<file path="src/rtl/pps_phase_meas_multi.sv">
`default_nettype none
// ============================================================================
// Module      : pps_phase_meas_multi
// Description : N-channel PPS phase comparator in the measurement clock
//               domain. Every channel edge is timestamped against a
//               free-running counter; a reference-channel edge opens a
//               window of WIN_CYC clocks, after which signed per-channel
//               offsets (channel minus reference) and hit flags are
//               published.
// Ports       : i_clk       measurement clock
//               i_res_n     asynchronous active-low reset
//               i_en        measurement enable (0 aborts and idles)
//               i_clr       clears o_ref_ovr
//               i_edge_pol  per-channel edge select, 0 rising / 1 falling
//               i_pps       asynchronous PPS inputs
//               o_valid     one-cycle pulse, result outputs updated
//               o_ts_ref    reference edge timestamp
//               o_diff      signed offsets, ch k in [k*CW +: CW]
//               o_hit       ch k had a fresh edge with |diff| <= WIN_CYC
//               o_seq       result sequence number
//               o_ref_ovr   sticky: reference edge while not idle
// Revision    : 1.0 - initial release
// ============================================================================
module pps_phase_meas_multi #(
    parameter int NCH      = 4,
    parameter int CW       = 29,
    parameter int SYNC_STG = 2,
    parameter int REF_CH   = 0,
    parameter int WIN_CYC  = 400000
) (
    input  logic              i_clk,
    input  logic              i_res_n,
    input  logic              i_en,
    input  logic              i_clr,
    input  logic [NCH-1:0]    i_edge_pol,
    input  logic [NCH-1:0]    i_pps,
    output logic              o_valid,
    output logic [CW-1:0]     o_ts_ref,
    output logic [NCH*CW-1:0] o_diff,
    output logic [NCH-1:0]    o_hit,
    output logic [7:0]        o_seq,
    output logic              o_ref_ovr
);

    localparam int                 c_WIN_W    = $clog2(WIN_CYC + 1);
    localparam logic [c_WIN_W-1:0] c_WIN_LAST = c_WIN_W'(WIN_CYC - 1);
    localparam logic signed [CW-1:0] c_WIN_POS = CW'(WIN_CYC);
    localparam logic signed [CW-1:0] c_WIN_NEG = CW'(-WIN_CYC);

    typedef enum logic [1:0] {
        S_IDLE   = 2'd0,
        S_WINDOW = 2'd1,
        S_CALC   = 2'd2,
        S_PUB    = 2'd3
    } state_t;

    logic [CW-1:0]      r_cnt;
    logic [NCH-1:0]     r_sync [SYNC_STG];
    logic [NCH-1:0]     r_prev;
    logic [NCH-1:0]     r_fresh;
    logic [CW-1:0]      r_ts [NCH];
    state_t             r_state;
    logic [c_WIN_W-1:0] r_win;

    logic               r_valid;
    logic [CW-1:0]      r_ts_ref;
    logic [NCH*CW-1:0]  r_diff;
    logic [NCH-1:0]     r_hit;
    logic [7:0]         r_seq;
    logic               r_ovr;

    logic [NCH-1:0]     w_sync_out;
    logic [NCH-1:0]     w_edge;
    logic [NCH*CW-1:0]  w_diff;
    logic [NCH-1:0]     w_hit;

    assign w_sync_out = r_sync[SYNC_STG-1];
    // The previous sample is kept raw and polarity is applied to both sides,
    // so a polarity change alone never looks like an edge.
    assign w_edge = (w_sync_out ^ i_edge_pol) & ~(r_prev ^ i_edge_pol);

    // Free-running counter and input synchronisers
    always_ff @(posedge i_clk or negedge i_res_n) begin
        if (!i_res_n) begin
            for (int s = 0; s < SYNC_STG; s++) begin
                r_sync[s] <= '0;
            end
            r_prev <= '0;
            r_cnt  <= '0;
        end else begin
            r_sync[0] <= i_pps;
            for (int s = 1; s < SYNC_STG; s++) begin
                r_sync[s] <= r_sync[s-1];
            end
            r_prev <= w_sync_out;
            r_cnt  <= r_cnt + 1'b1;
        end
    end

    // Timestamp capture (last edge wins) and fresh flags
    always_ff @(posedge i_clk or negedge i_res_n) begin
        if (!i_res_n) begin
            for (int k = 0; k < NCH; k++) begin
                r_ts[k] <= '0;
            end
            r_fresh <= '0;
        end else begin
            for (int k = 0; k < NCH; k++) begin
                if (w_edge[k]) begin
                    r_ts[k] <= r_cnt;
                end
            end
            if (!i_en) begin
                r_fresh <= '0;
            end else if (r_state == S_PUB) begin
                // An edge landing on the publish cycle belongs to the next result
                r_fresh <= w_edge;
            end else begin
                r_fresh <= r_fresh | w_edge;
            end
        end
    end

    // Offsets are taken modulo 2^CW so a counter wrap inside the window is harmless
    for (genvar k = 0; k < NCH; k++) begin : g_ch
        logic signed [CW-1:0] w_d;
        if (k == REF_CH) begin : g_ref
            assign w_d      = '0;
            assign w_hit[k] = 1'b1;
        end else begin : g_oth
            assign w_d      = $signed(r_ts[k] - r_ts[REF_CH]);
            assign w_hit[k] = r_fresh[k] && (w_d <= c_WIN_POS) && (w_d >= c_WIN_NEG);
        end
        assign w_diff[k*CW +: CW] = w_d;
    end

    // Window FSM with registered result outputs. Results are registered on
    // leaving CALC so they appear together with o_valid in the PUB cycle.
    always_ff @(posedge i_clk or negedge i_res_n) begin
        if (!i_res_n) begin
            r_state  <= S_IDLE;
            r_win    <= '0;
            r_valid  <= 1'b0;
            r_ts_ref <= '0;
            r_diff   <= '0;
            r_hit    <= '0;
            r_seq    <= '0;
        end else begin
            r_valid <= 1'b0;
            if (!i_en) begin
                r_state <= S_IDLE;
            end else begin
                case (r_state)
                    S_IDLE: begin
                        if (w_edge[REF_CH]) begin
                            r_state <= S_WINDOW;
                            r_win   <= '0;
                        end
                    end
                    S_WINDOW: begin
                        if (r_win == c_WIN_LAST) begin
                            r_state <= S_CALC;
                        end else begin
                            r_win <= r_win + 1'b1;
                        end
                    end
                    S_CALC: begin
                        r_state  <= S_PUB;
                        r_valid  <= 1'b1;
                        r_ts_ref <= r_ts[REF_CH];
                        r_diff   <= w_diff;
                        r_hit    <= w_hit;
                        r_seq    <= r_seq + 8'd1;
                    end
                    S_PUB: begin
                        r_state <= S_IDLE;
                    end
                    default: begin
                        r_state <= S_IDLE;
                    end
                endcase
            end
        end
    end

    // Overrun flag: a new reference edge while busy; setting beats clearing
    always_ff @(posedge i_clk or negedge i_res_n) begin
        if (!i_res_n) begin
            r_ovr <= 1'b0;
        end else if (w_edge[REF_CH] && (r_state != S_IDLE)) begin
            r_ovr <= 1'b1;
        end else if (i_clr) begin
            r_ovr <= 1'b0;
        end
    end

    assign o_valid   = r_valid;
    assign o_ts_ref  = r_ts_ref;
    assign o_diff    = r_diff;
    assign o_hit     = r_hit;
    assign o_seq     = r_seq;
    assign o_ref_ovr = r_ovr;

endmodule
`default_nettype wire

</file>
<file path="config.mk">
export PLATFORM = asap7
export DESIGN_NAME = pps_phase_meas_multi
export DESIGN_NICKNAME = d
export VERILOG_FILES = /design/src/rtl/pps_phase_meas_multi.sv
export SDC_FILE = /design/constraint.sdc
export NUM_CORES = 1
export LEC_CHECK = 0
export ABC_AREA = 1
export BUFFER_PORTS_ARGS = -buffer_cell BUFx2_ASAP7_75t_R
export CAP_MARGIN = 30
export CORE_ASPECT_RATIO = 1.75
export CORE_MARGIN = 1
export CORE_UTILIZATION = 62
export CORNER = BC
export CTS_CLUSTER_SIZE = 10
export DETAILED_ROUTE_END_ITERATION = 8
export GPL_ROUTABILITY_DRIVEN = 0
export PLACE_DENSITY = 0.87
export SLEW_MARGIN = 10
export SYNTH_ARGS = -nofsm -noshare
export SYNTH_HDL_FRONTEND = slang
export SYNTH_SLANG_ARGS = --single-unit
</file>
<file path="constraint.sdc">
# times in ps, capacitances in fF
create_clock -name i_clk -period 345 [get_ports i_clk]
set_input_delay 0 -clock i_clk [delete_from_list [all_inputs] [get_ports i_clk]]
set_output_delay 0 -clock i_clk [all_outputs]
set_load 2 [all_outputs]
</file>
==> metrics, run 1 <==
register-to-register path setup slack=14 ps; Reg2Reg Depth=15; power consumption=5.011 mW; area of the die=619.6 µm²; Reg power frac=29.4%; Critical R2R Capture=o_hit[2]; leakage power summed over all cells=208.5 nW; clock sink count=311; worst max-slew margin expressed relative to the limit=25.59%; total wirelength of the detailed-routed design=7433 µm; Antenna Cells=0; WHS=5.296 ps; per-cell routed wire length=2.274 µm; Critical Path, Cell by Cell=INVx1 -> NOR2x1 -> FAx1 -> NOR2x1 -> OAI21x1 -> NAND2x1 -> AOI21x1 -> NAND2x1 -> OAI21x1 -> XOR2x2 -> AND3x1 -> NAND2x1 -> NOR2x1 -> AOI21x1 -> OAI21x1; share of final-layout standard cells stronger than drive strength 1=20.74%; most frequent cells in the layout=INVx1, DFFASRHQNx1, TIEHIx1, NOR2x1, AO21x1; depth of the CTS H-tree=2; final critical-path share of the clock period=96.08%; Layout Area Growth over Synthesis=13.00%; Starting Density=62.73%; DRC violations left=0; vias per cell=7.093; startpoint types=register; power share of the clock group=29.6%; cells after synthesis=2541; cell taking the most area after synthesis=DFFASRHQNx1; unrepaired setup endpoints after global routing=false; IO buf count=141; most frequent standard cell in the layout excluding fill and tap cells=INVx1; main combinational cell family by area after synthesis=simple AND/OR/NAND/NOR gates; fraction of synthesized cell area in xor and xnor cells=10.21%; standard-cell row count=111; hold violation count in the final report=0; Ports=171; startpoint of the most critical register-to-register path=r_ts[29]; max-slew violation count=0; Die H=32.19 µm; sequential cell area fraction in the yosys report=36.52%; vias in the first global route=21950; power density relative to cell area=13730 nW/µm²; distinct cell type count of the synthesized netlist=42; basic-gate share of the synthesized area counting and, or, nand and nor cells=24.85%; Worst Path Required=396 ps; horizontal die dimension=19.25 µm; Min-Delay Path Class=input pin to async pin; total CTS buffers=37; post-CTS resize count=0; arrival time of the worst setup path=382 ps; Synth area leaders=DFFASRHQNx1, XOR2x2, NOR2x1; TritonCTS clock tree=done; vias after detailed routing=23190; category of the worst setup path capture point=register; fraction of synthesized cell area taken by the top area cell type=36.52%; area fraction in compound gates after synthesis=18.51%; critical-path cell with the highest stage delay=DFFASRHQNx1; Mapped Avg Cell Area=0.1271 µm²; worst setup path startpoint=r_ts[29]; number of violations of the max-capacitance limit=0; combinational group share of total power=41.0%; Post-DP HPWL=5943 µm; total number of yosys warnings=1; #FFs+latches synth=311; clock buffer depth=3; latest clock arrival within the worst-skew pair=71 ps; core box area=514.6 µm²; global-route congestion overflow total=0; switching portion of total power=37.49%; clock skew after layout=7.402 ps; fill cell total of the finished layout=2477; sum of negative setup slack=0 ps; setup violators final=0; Period minus WS final=331.5 ps; combined area of all synthesized cells=322.9 µm²; Net Switching=1.879 mW; critical setup path kind=register to register; Fmax achieved=3017 MHz; Pint=3.132 mW; count of nets after finishing=3060; CTS clock-pin slew for the worst setup and hold paths=8 ps; root cell of the clock tree=BUFx8; final design area excluding fillers=364.8 µm²; Total Routing Usage GR=14.53%; wire length of the first global-routing pass=11470 µm; Routed Antenna Nets=0; maximum VDD drop=0.004870 V; run status=finished, final reports clean; number of design-rule violations left by the first detailed-router iteration=456; post-synthesis share of cell area spent on full adders, half adders and majority gates=0.3522%; Slew @ Worst Pin=238.1 ps; placement-stage cell area=347.9 µm²; Detailed Routing Iterations Pass 1=4; delay of the slowest critical-path stage=48 ps; pin count of the biggest net entering global routing=76; endpoint of the worst setup timing path=o_hit[2]; maximum net fanout on the critical path=3
[cell type report]
| cell class | instances | area (µm²) | share of cell area, % |
|---|---|---|---|
| clock buffers | 38 | 11.21 | 3.073 |
| clock inverters | 3 | 0.6124 | 0.1678 |
| inverters | 450 | 20.16 | 5.527 |
| multi-input cells | 1658 | 174.1 | 47.71 |
| flip-flops and latches | 311 | 117.9 | 32.31 |
| well taps | 222 | 6.474 | 1.774 |
| tie cells | 340 | 14.87 | 4.076 |
| repair buffers | 247 | 19.54 | 5.355 |
[Yosys cell counts]
library cell	count
INVx1	428
DFFASRHQNx1	311
NOR2x1	285
AO21x1	272
NAND2x1	259
AND3x1	174
XOR2x2	159
OAI21x1	147
AOI21x1	130
BUFx2	91
AND2x2	61
XNOR2x2	41
BUFx6f	25
NAND3x1	23
OA21x2	18
INVx2	17
NOR2x2	14
NOR3x1	14
OR2x2	9
NAND2x2	8
AND2x4	5
AO32x1	5
MAJx2	4
OR3x1	4
OR4x1	4
XNOR2x1	4
AND4x1	3
AOI211x1	3
FAx1	3
AOI22x1	2
BUFx3	2
BUFx4f	2
INVx3	2
INVx4	2
OAI22x1	2
OR5x1	2
AND5x1	1
INVx5	1
OA211x2	1
TIEHIx1	1
TIELOx1	1
XOR2x1	1
[state kept, by name, summed over array words and instances, names as in the netlist]
register and count:
o_seq 8, o_valid 1, r_state 2, r_prev 4, r_sync 4, o_diff 87
r_ts 116, o_ref_ovr 1, o_hit 4, r_fresh 3, r_win 19, w_sync_out 4
o_ts_ref 29, r_cnt 29
[repair_timing]
item,4_1_cts,5_1_grt
endpoints found under the hold margin,364,34
setup buffers,0,3
setup endpoints to repair,0,1
hold buffers,55,3
[worst max-delay path, delay by kind of cell (launching register included)]
kind	cells	cell delay [ps]
AO/OA/AOI/OAI	5	78
buffers and inverters	1	16
AND/OR/NAND/NOR	7	102
XOR/XNOR	1	32
adder cells (fa/ha/maj)	1	31
flip-flops	1	48
[worst min-delay path by stage]
stage                       start          end  slack (ps)  depth (start not counted)
global placement         i_pps[2]    r_sync[6]           1                          1
global route              i_res_n   o_diff[50]           2                          8
floorplan                 i_res_n  o_diff[100]         -17                          0
detailed placement       i_pps[0]    r_sync[4]           1                          1
CTS                 i_edge_pol[3]   r_fresh[3]           1                          5
finish                    i_res_n   o_diff[50]           5                          8
[metal layers]
layer	track usage [%]	vias to the layer above	wire length, µm
M5	4.869	0	369
M1	-	8545	-
M7	0	-	0
M4	3.138	247	853
M6	0	0	0
M2	27.81	12700	2010
M3	34.30	1700	4199
[cells by family (layout without fill, tap and decap cells)]
group,after synthesis,after routing
other cells,2,340
flops,311,311
buf+inv,570,738
xor+xnor,205,205
fa+ha+maj,7,7
simple gates,866,866
compound gates,580,580
[power by group through the flow]
| stage | Combinational [mW] | Clock, mW | Sequential [mW] |
|---|---|---|---|
| 3_3_place_gp | 1.99 | 0 | 1.49 |
| 5_1_grt | 2.14 | 1.54 | 1.49 |
| 3_5_place_dp | 2.01 | 0 | 1.49 |
| 4_1_cts | 2.04 | 1.49 | 1.48 |
| 6_report | 2.05 | 1.48 | 1.47 |
| 2_1_floorplan | 1.60 | 0 | 1.47 |
[through the flow]
stage / instances / utilization [%] / setup slack (ps)
final: 3269 / 70.89 / 13.53
after global routing: 3269 / 70.89 / 5.540
after CTS: 3261 / 70.67 / 9.144
after detailed placement: 3165 / 67.60 / 14.75
after global placement: 3165 / 67.60 / 21.32
after floorplan: 2879 / - / 50.95
No activity file was read; power rests on OpenSTA's default activity.
==> inputs of run 2 (changes only) <==
CORE_UTILIZATION = 56   (was 62)
PLACE_DENSITY = 0.84   (was 0.87)
clock period = 300 ps   (was 345 ps; I/O delays follow)
==> run 2 against run 1 <==
Wire length grew 1.5%. Global-route usage shrank 1.2 points. Sequential cell count is the same. Largest power group unchanged. Sequential power grew 16%. The run now ends with negative setup slack unresolved. Largest cell class unchanged. Via count grew 0.54%. Final area grew 2.6%.
==> metrics, run 2 (synthesis gave the netlist of run 1 again) <==
run status=finished, violations left; violations in the final reports=negative setup slack; clock skew after layout=8.482 ps (+1.079 ps); Ports=171 (unchanged); vias after detailed routing=23310 (+0.54%); Non-Filler Instances=3374 (+3.2%); placed cells=3255 (+2.8%); vias per cell=6.910 (-2.6%); Period minus WS final=307.0 ps (-24.50 ps); root cell of the clock tree=BUFx8; max-slew violation count=0 (unchanged); latest clock arrival within the worst-skew pair=71 ps (about the same); minimum setup slack in the final design=-6.964 ps (-20.50 ps); final critical-path share of the clock period=102.3% (+6.2 points); standard-cell row count=117 (+5.4%); total CTS buffers=37 (unchanged); Post-DP HPWL=6055 µm (+1.9%); Slew @ Worst Pin=163.3 ps (-74.78 ps); maximum VDD drop=0.006340 V (+30%); Fmax achieved=3258 MHz (+8.0%); number of violations of the max-capacitance limit=0 (unchanged); IO buf count=141 (unchanged); Antenna Cells=0 (unchanged); depth of the CTS H-tree=2 (unchanged); power consumption=5.886 mW (+17%); Starting Density=56.50% (-6.2 points); M2 routed wirelength after detailed routing=2109 µm (+4.9%); global-route congestion overflow total=0 (unchanged); Pint=3.699 mW (+18%); Routed Antenna Nets=0 (unchanged); max reg flops=116 (unchanged); Reg power frac=28.8% (-0.6 points); combinational group share of total power=41.5% (+0.5 points); hold violation count in the final report=0 (unchanged); core box area=571.5 µm² (+11%); Total Routing Usage GR=13.31% (-1.2 points); count of nets after finishing=3153 (+3.0%); setup violators final=3 (+3); DRC violations left=0 (unchanged); Die H=33.76 µm (+4.9%); number of design-rule violations left by the first detailed-router iteration=341 (-25%); Min-Delay Path Class=input pin to async pin; per-cell routed wire length=2.237 µm (-1.6%); sequential standard cell area=117.9 µm² (unchanged); category of the worst setup path capture point=register; placement-stage cell area=355.7 µm² (+2.2%); register bank with the most flops=r_ts; switching portion of total power=37.15% (-0.34 points); M4 wire len=751 µm (-12%); maximum net fanout on the critical path=4 (+1); amount of wire on M3 after detailed routing=4290 µm (+2.2%); arrival time of the worst setup path=356 ps (-26 ps); most frequent standard cell in the layout excluding fill and tap cells=INVx1; pin count of the biggest net entering global routing=63 (-17%); most frequent cells in the layout=INVx1, DFFASRHQNx1, TIEHIx1, NOR2x1, AO21x1; clock sink count=311 (unchanged); wire length of the first global-routing pass=11630 µm (+1.3%); power density relative to cell area=15720 nW/µm² (+14%); final design area excluding fillers=374.5 µm² (+2.6%); area of the die=680.3 µm² (+9.8%); sum of negative setup slack=-15.92 ps (-15.92 ps); power share of the clock group=29.6% (about the same); worst max-slew margin expressed relative to the limit=48.96% (+23 points); startpoint types=register; end-of-flow core utilization=65.53% (-5.4 points); total wirelength of the detailed-routed design=7548 µm (+1.5%); clock buffer depth=3 (unchanged); fill cell total of the finished layout=2843 (+15%); leakage power summed over all cells=219.8 nW (+5.5%); CTS clock-pin slew for the worst setup and hold paths=9 ps (about the same); critical setup path kind=register to register; footprint of the multi-input gates=174.3 µm² (+0.13%); Layout Area Growth over Synthesis=15.98%; Detailed Routing Iterations Pass 1=4 (unchanged); Worst Path Required=349 ps (-46 ps); Net Switching=2.187 mW (+16%); horizontal die dimension=20.15 µm (+4.7%); WHS=2.397 ps (-2.899 ps); dpl ws=-5.066 ps (-19.81 ps); TritonCTS clock tree=done; vias in the first global route=22270 (+1.5%); unrepaired setup endpoints after global routing=true; share of final-layout standard cells stronger than drive strength 1=23.28% (+2.5 points)
## run 2: worst max-delay path, cell delays in order (launching register included)
cell	delay (ps)
DFFASRHQNx1	51
BUFx3	19
NOR2x2	8
FAx1	22
NOR2x1	17
OAI21x1	19
NAND2x1	14
AOI21x1	19
NAND2x1	14
OAI21x1	14
XOR2x2	31
AND3x1	20
NAND2x1	8
NOR2x1	9
AOI21x1	8
OAI21x1	9
## run 2: power by group through the flow
| stage | registers, mW | clock network, mW | logic (mW) |
|---|---|---|---|
| 2_1_floorplan | 1.69 | 0 | 1.84 |
| 3_3_place_gp | 1.71 | 0 | 2.36 |
| 3_5_place_dp | 1.71 | 0 | 2.39 |
| 4_1_cts | 1.70 | 1.75 | 2.42 |
| 5_1_grt | 1.71 | 1.80 | 2.55 |
| 6_report | 1.70 | 1.75 | 2.45 |
## run 2: worst paths after layout
kind / start / endpoint / slack [ps] / depth (start not counted)
worst min-delay path: i_res_n / o_valid / 2 / 6
worst max register to register: r_ts[87] / o_hit[2] / -7 / 15
max in group asynchronous: i_res_n / o_diff[71] / 163 / 8
worst min register to register: r_sync[5] / w_sync_out[1] / 30 / 1
min in group i_clk: i_edge_pol[3] / r_ts[28] / 9 / 6
worst max-delay path: r_ts[87] / o_hit[2] / -7 / 15
## run 2: final cells by class
| type | count | area share, % |
|---|---|---|
| multi-input cells | 1658 | 46.55 |
| tie cells | 340 | 3.972 |
| flip-flops and latches | 311 | 31.48 |
| inverters | 450 | 5.393 |
| repair buffers | 340 | 7.515 |
| well taps | 234 | 1.822 |
| clock buffers | 39 | 3.080 |
| clock inverters | 2 | 0.1869 |
## run 2: metal layers
| layer | global-route usage (%) | vias up | share of wire (%) |
|---|---|---|---|
| M1 | - | 8731 | - |
| M5 | 4.670 | 2 | 5.3 |
| M6 | 0 | 2 | 0 |
| M2 | 25.15 | 12790 | 28 |
| M3 | 32.06 | 1530 | 57 |
| M7 | 0 | - | 0 |
| M4 | 2.215 | 255 | 9.9 |
## run 2: what timing repair did
action / 4_1_cts / 5_1_grt
pin swaps: 7 / 33
resized for setup: 0 / 6
setup endpoints to repair: 3 / 6
setup buffers: 1 / 15
hold buffers: 61 / 1
endpoints found under the hold margin: 397 / 14
